`src/rtl/perceptron_trainer.sv`:
```
// Online perceptron trainer: serial dot product, one-cycle prediction strobe, saturating update rule.
// Optional convergence freeze is compiled in by defining PERCEPTRON_TRAINER_CONVERGE_EN.
module perceptron_trainer #(
   parameter int N_IN      = 8,
   parameter int W_WIDTH   = 6,
   parameter int CNT_WIDTH = 8,
   parameter int CONV_RUN  = 16
) (
   input  logic                    clk,
   input  logic                    rst,
   input  logic                    train_en,
   input  logic                    clr_stats,
   input  logic                    sample_valid,
   output logic                    sample_ready,
   input  logic [N_IN-1:0]         sample_bits,
   input  logic                    target,
   output logic                    pred_valid,
   output logic                    pred,
   output logic                    mispredict,
   output logic [N_IN*W_WIDTH-1:0] weights,
   output logic [W_WIDTH-1:0]      bias,
   output logic [CNT_WIDTH-1:0]    err_count,
   output logic [CNT_WIDTH-1:0]    sample_count,
   output logic                    converged
);
   localparam int IDX_W = (N_IN > 1) ? $clog2(N_IN) : 1;
   localparam int ACC_W = W_WIDTH + $clog2(N_IN + 1) + 1;
   localparam logic [IDX_W-1:0] LAST_IDX = IDX_W'(N_IN - 1);
   localparam logic signed [W_WIDTH-1:0] W_MAX = {1'b0, {(W_WIDTH-1){1'b1}}};
   localparam logic signed [W_WIDTH-1:0] W_MIN = {1'b1, {(W_WIDTH-1){1'b0}}};
   localparam logic signed [W_WIDTH-1:0] ONE   = W_WIDTH'(1);

   if (N_IN < 2 || W_WIDTH < 2 || CNT_WIDTH < 1 || CONV_RUN < 1) begin : g_param_check
      $error("perceptron_trainer: unsupported parameter set");
   end

   typedef enum logic [1:0] {IDLE, ACCUM, DECIDE, UPDATE} state_t;

   state_t                    state;
   logic [N_IN-1:0]           x_reg;
   logic                      tgt_reg;
   logic [IDX_W-1:0]          idx;
   logic signed [ACC_W-1:0]   acc;
   logic signed [ACC_W-1:0]   acc_next;
   logic signed [ACC_W-1:0]   score;
   logic signed [W_WIDTH-1:0] w [N_IN];
   logic signed [W_WIDTH-1:0] bias_reg;
   logic                      frozen;

   // One +/-1 step that clamps at the signed range instead of wrapping.
   function automatic logic signed [W_WIDTH-1:0] sat_step(input logic signed [W_WIDTH-1:0] v,
                                                          input logic en, input logic up);
      if (!en) return v;
      if (up) return (v == W_MAX) ? v : v + ONE;
      return (v == W_MIN) ? v : v - ONE;
   endfunction

   always_comb begin
      acc_next = acc;
      if (x_reg[idx]) acc_next = acc + ACC_W'(w[idx]);
      score = acc_next + ACC_W'(bias_reg);
   end

   assign sample_ready = (state == IDLE);
   assign bias         = bias_reg;

   for (genvar g = 0; g < N_IN; g++) begin : g_flat
      assign weights[g*W_WIDTH +: W_WIDTH] = w[g];
   end

   always_ff @(posedge clk or posedge rst) begin
      if (rst) begin
         state        <= IDLE;
         x_reg        <= '0;
         tgt_reg      <= 1'b0;
         idx          <= '0;
         acc          <= '0;
         bias_reg     <= '0;
         pred         <= 1'b0;
         pred_valid   <= 1'b0;
         mispredict   <= 1'b0;
         err_count    <= '0;
         sample_count <= '0;
         for (int i = 0; i < N_IN; i++) w[i] <= '0;
      end else begin
         pred_valid <= 1'b0;
         unique case (state)
            IDLE: begin
               if (sample_valid) begin
                  x_reg   <= sample_bits;
                  tgt_reg <= target;
                  acc     <= '0;
                  idx     <= '0;
                  state   <= ACCUM;
               end
            end
            ACCUM: begin
               acc <= acc_next;
               idx <= idx + IDX_W'(1);
               // The final term is folded in here so the decision is registered on entry to DECIDE.
               if (idx == LAST_IDX) begin
                  pred       <= ~score[ACC_W-1];
                  mispredict <= ~score[ACC_W-1] ^ tgt_reg;
                  pred_valid <= 1'b1;
                  state      <= DECIDE;
               end
            end
            DECIDE: state <= UPDATE;
            UPDATE: begin
               if (train_en && mispredict && !frozen) begin
                  for (int i = 0; i < N_IN; i++) w[i] <= sat_step(w[i], x_reg[i], tgt_reg);
                  bias_reg <= sat_step(bias_reg, 1'b1, tgt_reg);
               end
               state <= IDLE;
            end
            default: state <= IDLE;
         endcase

         if (clr_stats) begin
            err_count    <= '0;
            sample_count <= '0;
         end else if (state == DECIDE) begin
            if (sample_count != '1) sample_count <= sample_count + CNT_WIDTH'(1);
            if (mispredict && err_count != '1) err_count <= err_count + CNT_WIDTH'(1);
         end
      end
   end

`ifdef PERCEPTRON_TRAINER_CONVERGE_EN
   localparam int RUN_W = $clog2(CONV_RUN + 1);

   logic [RUN_W-1:0] run;
   logic             conv;

   always_ff @(posedge clk or posedge rst) begin
      if (rst) begin
         run  <= '0;
         conv <= 1'b0;
      end else if (clr_stats) begin
         run  <= '0;
         conv <= 1'b0;
      end else if (state == DECIDE) begin
         if (mispredict) run <= '0;
         else if (run != RUN_W'(CONV_RUN)) run <= run + RUN_W'(1);
         if (!mispredict && run == RUN_W'(CONV_RUN - 1)) conv <= 1'b1;
      end
   end

   assign converged = conv;
   assign frozen    = conv;
`else
   assign converged = 1'b0;
   assign frozen    = 1'b0;
`endif

endmodule
```
`config.mk`:
```
export PLATFORM = ihp-sg13g2
export DESIGN_NAME = perceptron_trainer
export DESIGN_NICKNAME = d
export VERILOG_FILES = /design/src/rtl/perceptron_trainer.sv
export SDC_FILE = /design/constraint.sdc
export NUM_CORES = 1
export LEC_CHECK = 0
export ABC_AREA = 0
export BUFFER_PORTS_ARGS = -buffer_cell sg13g2_buf_2
export CORE_MARGIN = 22
export CORE_UTILIZATION = 53
export CTS_CLUSTER_SIZE = 6
export DETAILED_ROUTE_END_ITERATION = 10
export PLACE_DENSITY = 0.78
export SYNTH_ARGS = -nofsm -noshare
export SYNTH_HDL_FRONTEND = slang
export SYNTH_SLANG_ARGS = --single-unit
```
`constraint.sdc`:
```
create_clock -name clk -period 2.15 [get_ports clk]
set_clock_uncertainty 0.05 [all_clocks]
set_input_delay 0.1075 -clock clk [delete_from_list [all_inputs] [get_ports clk]]
set_output_delay 0.1075 -clock clk [all_outputs]
set_load 0.005 [all_outputs]
```
## Word level (Yosys, flattened, before mapping)

Index checks and enable logic that the tools add are counted.

- Bits of input ports: 14
- Output and inout port bits: 75
- Bits in registers: 98

- Equal/unequal tests: 44
- Muxes and demuxes: 124
- $lt $le $gt $ge: 2
- Reductions and logical operators: 22
- $add $sub $neg: 23
- Bitwise operators: 3

Operators with widths:

| kind | count |
|---|---|
| $mux 6 | 54 |
| $eq 6x6->1 const B | 18 |
| $add 6x2->6 const B | 9 |
| $mux 1 | 54 |
| $sub 6x2->6 const B | 9 |
| $mux 8 | 6 |
| $reduce_and 4->1 | 9 |
| $ne 4x4->1 const B | 8 |
| $ne 3x3->1 const B | 9 |
| $add 11x6->11 | 2 |
| $mux 11 | 2 |
| $pmux 11 s2 | 1 |
| $bmux 6 s3 | 1 |
| $add 8x1->8 const B | 2 |
| $ne 8x8->1 const B | 2 |
| $reduce_and 2->1 | 6 |
| $pmux 2 s4 | 1 |
| $reduce_bool 2->1 | 4 |
| $ne 2x2->1 const B | 3 |
| $pmux 3 s2 | 1 |
| $eq 2x2->1 const B | 2 |
| $ge 4x4->1 const B | 1 |
| $lt 3x4->1 const B | 1 |
| $mux 2 | 2 |
| 10 further kinds | 11 |

## Depth between registers and ports, before layout

Gate-level depths: netlist of the first run.

- Depth in word-level cells: 9
- Depth in mapped cells: 15

## Worst setup path after synthesis of the first run

No wires, ideal clock.

- Path type: register to register
- From: register idx[2]
- To: register pred
- Setup time: 118 ps
- Slack: 14 ps
- Stages on the path, launching flop included: 16
- Clock period less this slack: 2136 ps
- Arrival: 1967 ps
- Cell sequence: dfrbpq_1 buf_16 mux4_1 mux2_2 a22oi_1 buf_4 o21ai_1 nand4_1 nand2_2 buf_8 mux2_2 xnor2_1 nor4_1 mux2_2 xor2_1 mux2_1

- Cells in the longest elaborated chain, start to end: 8
- Elaborated cells on any way between the ends: 12
- Classes of those cells: add/sub (2); eq/ne (1); mux (6); bitwise (2); reduce/logical (1)

Ends and longest elaborated chain:

| what | RTL line | text |
|---|---|---|
| from (decl) | 42 | `logic [IDX_W-1:0] idx;` |
| from (signal assigned) | 99 | `idx <= idx + IDX_W'(1);` |
| $not 3->4 (implied by the code) | 60 | `if (x_reg[idx]) acc_next = acc + ACC_W'(w[idx]);` |
| $bmux 6 s3 | 60 |  |
| $mux 6 (implied by the code) (2 in series) | 60 |  |
| $add 11x6->11 | 60 |  |
| $mux 11 | 60 |  |
| $add 11x6->11 | 61 | `score = acc_next + ACC_W'(bias_reg);` |
| $not 1->1 | 102 | `pred <= ~score[ACC_W-1];` |
| to (signal assigned) | 102 |  |
| to (decl) | 18 | `output logic pred,` |

Parallel ways exist; a longest one is shown, timed or not. The select of a mux whose other input is x is not followed.
A chain may end at the register's enable or synchronous reset.

## Worst setup path in the final report of the first run

Ends and elaborated chain as after synthesis.

==> impl_metrics.csv, run 1 <==
group,metric,value,unit
logic_synthesis,synth_fp_nets,688,
logic_synthesis,synth.top_cell.area_share,42.8,%
sta,tightest_slew,340,ps
layout,syn_to_final_growth,20.0,%
sta,finalSetupViolCount,2,
layout,antenna_cells,0,
sta,fin_ws,-99.1,ps
place,hpwl,18800,µm
floorplan,fp.dieH,189,µm
grt,grt_pass1_vias,5462,
power_and_ir_drop,p_sw_share,29.7,%
grt,antenna_found_initial,0,
logic_synthesis,syn_inst,674,
route,vias,5605,
layout,instances_no_fill,872,
logic_synthesis,synth_area_leaders,"dfrbpq_1 (43%), xor2_1 (6.7%), mux4_1 (4.8%)",
logic_synthesis,synthesis.area,11200,µm²
grt,grt_max_degree,17,
place,portBuffers,87,
place,gp_congestion,0.539,
logic_synthesis,synth_area_per_cell,16.6,µm²
floorplan,initial_utilization,53.8,%
logic_synthesis,synthFlopType,"dfrbpq_1",
clock_network,cts_tree,"done",
layout,largest_reg_flops,48,
logic_synthesis,yosysWarnings,1,
grt,grt_usage,9.12,%
sta,whs,81.9,ps
worst_setup_path,critPathKind,"flip-flop to flip-flop",
sta,grt_setup_unrepaired,"yes",
place,dp_slack,-180,ps
clock_network,clock-root-buffer,"buf_8",
clock_network,cts_buffers,17,
layout,multi_input_area,5540,µm²
flow_run,maxCapViolations,0,
power_and_ir_drop,switching_power,2.45,mW
sta,hold_viol,0,
logic_synthesis,synth_comb_area_leader,"simple AND/OR/NAND/NOR gates",
logic_synthesis,ys_seq_area_share,42.8,%
power_and_ir_drop,peakVddDrop,7760,µV
sta,drv_slew,0,
floorplan,taps,0,
clock_network,htree_levels,4,
layout,nets,874,
power_and_ir_drop,pwr_density_cell,615,nW/µm²
grt,grt_pass1_wl,37800,µm
worst_setup_path,crit_required,2280,ps
sta,fmax,445,MHz
layout,ff_latch_area,4800,µm²
logic_synthesis,muxShareOfSynthArea,10.2,%
floorplan,dieArea,35900,µm²
worst_setup_path,arrival,2380,ps
min_path,hp-class,"input port to flip-flop",
place,place_area,12200,µm²
power_and_ir_drop,p_clk_share,20.5,%
worst_setup_path,start_kind,"flip-flop",
outcome,outcome,"complete, but fails checks",
logic_synthesis,synth_xor_area_share,10.5,%
floorplan,die_x,189,µm
worst_setup_path,reg2reg_from,"idx[2]",
worst_setup_path,startpoint,"idx[2]",
clock_network,cts.sink_count,98,
clock_network,clk_pin_slew,30,ps
power_and_ir_drop,internal_power,5.82,mW
place,dp.cells,816,
route,drtAntennaViolNets,0,
worst_setup_path,critPathMaxFanout,7,
min_path,min_from,"train_en",
logic_synthesis,yosysMostFrequentCell,"dfrbpq_1",
route,wl_per_cell,28.0,µm
layout,drive_gt1_share,16.2,%
layout,fill_cells,981,
logic_synthesis,synth-compound-area-share,9.06,%
grt,overflow,0,
logic_synthesis,synth_common_cells,"dfrbpq_1 (98), nor2_1 (55), xor2_1 (52)",
logic_synthesis,synth_top_area_cell,"dfrbpq_1",
clock_network,clk_path_buf_depth,2,
logic_synthesis,synth.distinct_cells,37,
route,drc_errors,0,
outcome,violations,"fanout limit, setup timing",
logic_synthesis,synth_seq_cells,98,
power_and_ir_drop,comb_power_share,37.9,%
floorplan,pin_count,89,
power_and_ir_drop,p_seq_share,41.6,%
route,viasPerCell,6.43,
floorplan,core,20800,µm²
route,dr.pass1.iters,4,
route,drt_iter0_markers,562,
logic_synthesis,synth-simple-area-share,19.3,%
sta,period_share,105,%
sta,drv_fanout,1,
power_and_ir_drop,leakagePower,560,nW
clock_network,clk_latency,300,ps
layout,stdcell_area,13500,µm²
route,routed_wirelength,24400,µm
sta,fin_crit,2250,ps
sta,max-slew-margin-rel,86.4,%
floorplan,num_rows,38,
worst_setup_path,end_kind,"flip-flop",
-- area by class of cell --
class | count | share of cell area, %
multi-input cells | 470 | 41.2
flip-flops and latches | 98 | 35.7
repair buffers | 228 | 15.1
clock buffers | 17 | 5.57
inverters | 44 | 1.79
clock inverters | 14 | 0.566
tie cells | 1 | 0.0539
-- critical path, stage by stage, from the launching register on --
cell and delay, ps:
dfrbpq_2 190, buf_8 90, buf_8 70, mux4_1 230
mux2_2 170, nand2b_2 120, a21o_1 130, buf_1 70
buf_1 60, nand4_1 50, mux2_1 170, xor2_1 100
a21oi_1 110, a21oi_2 90, mux2_2 210, xor2_1 110
mux2_1 120
-- kinds of logic (layout without fill, tap and decap cells) --
family,count (synthesis),after routing
compound gates,103,103
xor+xnor,81,81
mux,47,47
simple gates,239,239
other cells,1,1
buf+inv,105,303
flops,98,98
-- final timing paths --
check	end	slack, ps	cells after the start
setup / recovery	pred	-100	16
hold / removal	bias[5]	80	4
setup reg to reg	pred	-100	16
hold reg to reg	state[0]	250	1
max in group asynchronous	x_reg[7]	1210	5
min in group asynchronous	x_reg[0]	200	3
-- what timing repair did --
item | in CTS | in global routing
hold buffers | 11 | 0
hold endpoints to repair | 14 | 0
gates resized for setup | 14 | 7
setup buffers | 9 | 6
pin swaps | 11 | 10
setup endpoints to repair | 2 | 5
-- power groups by stage --
stage               logic, mW  registers, mW  clock network, mW
floorplan                2.28           3.31                  0
global placement         2.79           3.44                  0
detailed placement       2.95           3.45                  0
CTS                      3.07           3.44               1.72
global route             3.40           3.48               1.79
finish                   3.13           3.44               1.69
-- layout by cell type, fill, tap and decap left out, drive strengths merged, types with 29 or more instances in the layout --
cell type,Yosys,routed
buf,61,234
dfrbpq,98,98
inv,44,58
nor2,56,56
xor2,52,52
a21oi,46,46
nand2,42,42
nand3,39,39
mux2,33,33
o21ai,29,29
xnor2,29,29
-- per-layer routing --
metal | up-vias | wire [µm] | global-route usage (%)
Metal4 | 0 | 1570 | 0.524
Metal5 | - | 0 | 0
Metal3 | 268 | 9710 | 13.1
Metal1 | 2776 | - | -
Metal2 | 2561 | 13100 | 24.2
-- metrics by stage --
| stage | utilization [%] | TNS [ps] | power [mW] |
|---|---|---|---|
| 2_1_floorplan | - | 0 | 5.60 |
| 3_3_place_gp | 58.8 | -14.6 | 6.23 |
| 3_5_place_dp | 58.8 | -321 | 6.40 |
| 4_1_cts | 64.3 | -46.4 | 8.22 |
| 5_1_grt | 64.6 | -525 | 8.67 |
| 6_report | 64.6 | -162 | 8.27 |
Note: power is estimated with default switching activity, not from simulation.
==> inputs of run 2 (changes only) <==
--- a/config.mk
+++ b/config.mk
@@ -12,6 +12,7 @@
 export CTS_CLUSTER_SIZE = 6
 export DETAILED_ROUTE_END_ITERATION = 10
 export PLACE_DENSITY = 0.78
+export RECOVER_POWER = 100
 export SYNTH_ARGS = -nofsm -noshare
 export SYNTH_HDL_FRONTEND = slang
 export SYNTH_SLANG_ARGS = --single-unit
==> impl_metrics.csv, run 2 (same netlist as run 1, synthesis figures left out) <==
group,metric,value,unit
power_and_ir_drop,pwr_density_cell,617,nW/µm²
grt,grt_pass1_vias,5462,
sta,period_share,104,%
clock_network,htree_levels,4,
route,drt_iter0_markers,557,
worst_setup_path,reg2reg_depth,16,
route,wl_per_cell,28.0,µm
worst_setup_path,path_depth,16,
floorplan,pin_count,89,
grt,grt_max_degree,17,
route,viasPerCell,6.49,
layout,nets,874,
route,dr.pass1.iters,5,
clock_network,cts_tree,"done",
route,drc_errors,0,
route,wl_metal2,12900,µm
worst_setup_path,r2r_setup_slack,-90,ps
floorplan,num_rows,38,
layout,stdcell_area,13300,µm²
floorplan,fp.dieH,189,µm
layout,antenna_cells,0,
clock_network,cts.sink_count,98,
worst_setup_path,slowest_delay,230,ps
power_and_ir_drop,leakagePower,558,nW
sta,tightest_slew,329,ps
place,gp_congestion,0.539,
min_path,hp-class,"input port to flip-flop",
clock_network,clk_latency,300,ps
worst_setup_path,cp_top_family,"multiplexers",
worst_setup_path,worstPathCellList,"buf_8, buf_8, mux4_1, mux2_2, nand2b_2, a21o_1, buf_1, buf_1, nand4_1, mux2_1, xor2_1, a21oi_1, a21oi_2, mux2_2, xor2_1, mux2_1",
clock_network,clk_pin_slew,30,ps
route,metal4_length,1670,µm
min_path,min_from,"train_en",
worst_setup_path,worstPathBufferInverterCount,4,
layout,syn_to_final_growth,18.8,%
floorplan,core,20800,µm²
place,hpwl,18800,µm
layout,largest_reg_flops,48,
sta,fin_ws,-92.4,ps
sta,drv_slew,0,
place,dp_slack,-180,ps
place,portBuffers,87,
layout,drive_gt1_share,7.22,%
clock_network,clk_path_buf_depth,2,
worst_setup_path,end_kind,"flip-flop",
power_and_ir_drop,peakVddDrop,7840,µV
route,metal3_length,9800,µm
sta,max-slew-margin-rel,86.9,%
sta,grt_setup_unrepaired,"yes",
route,vias,5663,
floorplan,taps,0,
sta,hold_viol,0,
grt,grt_usage,9.12,%
worst_setup_path,critPathMaxFanout,7,
layout,final_common_cell,"buf_1",
sta,drv_fanout,1,
grt,grt_pass1_wl,37800,µm
outcome,violations,"fanout limit, setup timing",
floorplan,die_x,189,µm
clock_network,clock-root-buffer,"buf_8",
worst_setup_path,cp-endpoint,"pred",
sta,finalSetupViolCount,2,
floorplan,initial_utilization,53.8,%
outcome,outcome,"complete, but fails checks",
worst_setup_path,startpoint,"idx[2]",
sta,fin_crit,2240,ps
worst_setup_path,crit_slowest_cell,"mux4_1",
route,routed_wirelength,24400,µm
worst_setup_path,start_kind,"flip-flop",
worst_setup_path,arrival,2380,ps
layout,layout_common_cells,"buf_1 (190), dfrbpq_1 (96), inv_1 (57)",
grt,antenna_found_initial,0,
worst_setup_path,reg2reg_from,"idx[2]",
floorplan,dieArea,35900,µm²
worst_setup_path,crit_required,2290,ps
clock_network,cts_buffers,17,
layout,final_core_util,63.9,%
sta,fmax,446,MHz
worst_setup_path,critPathKind,"flip-flop to flip-flop",
flow_run,maxCapViolations,0,
layout,fill_cells,1020,
grt,overflow,0,
place,place_area,12200,µm²
route,drtAntennaViolNets,0,
worst_setup_path,reg2reg_to,"pred",
## run 2: cell count changes in the layout (fill, tap and decap cells not counted)
cell / change
buf_1: +78
buf_2: -78
## run 2: worst reg2reg max path, stage delays in order (launching register included)
cell and delay (ps):
dfrbpq_2 190, buf_8 90, buf_8 70, mux4_1 230, mux2_2 170, nand2b_2 120
a21o_1 130, buf_1 70, buf_1 60, nand4_1 50, mux2_1 170, xor2_1 100
a21oi_1 100, a21oi_2 90, mux2_2 210, xor2_1 110, mux2_1 120
## run 2: layer usage
metal | track usage (%) | vias up | share of wire (%)
Metal2 | 24.2 | 2595 | 53
Metal3 | 13.1 | 287 | 40
Metal1 | - | 2776 | -
Metal5 | 0 | - | 0.14
Metal4 | 0.524 | 5 | 6.8
## run 2: final cells by class
cell class              count  area, µm²  area share [%]
multi-input cells         470       5540            41.6
flip-flops and latches     98       4800            36.1
repair buffers            228       1890            14.2
clock buffers              17        749            5.63
inverters                  44        241            1.81
clock inverters            14       76.2           0.572
tie cells                   1       7.26          0.0545
## run 2: per-stage QoR
stage / total power, mW / instances / hold WS [ps] / TNS (ps)
CTS: 8.22 / 867 / 70.3 / -46.4
floorplan: 5.60 / 674 / 165 / 0
detailed placement: 6.40 / 816 / 211 / -321
finish: 8.21 / 872 / 85.1 / -158
global route: 8.61 / 872 / 95.1 / -525
global placement: 6.23 / 816 / 205 / -14.6
## run 2: report_power, final
group          switching [mW]  internal (mW)
logic                    1.56           1.52
registers               0.330           3.11
clock network           0.562           1.13
## run 2: what timing repair did
item,CTS,global route
endpoints found under the hold margin,14,0
resized for setup,14,7
endpoints found under the setup margin,2,5
pin swaps,11,10
setup buffers,9,6
hold buffers,11,0
## run 2: worst min path at each step
stage	endpoint	slack [ps]	depth (start not counted)
CTS	bias[5]	70	4
finish	bias[5]	90	4
detailed placement	err_count[7]	210	2
global route	bias[5]	100	4
global placement	err_count[7]	200	2
floorplan	state[0]	160	2
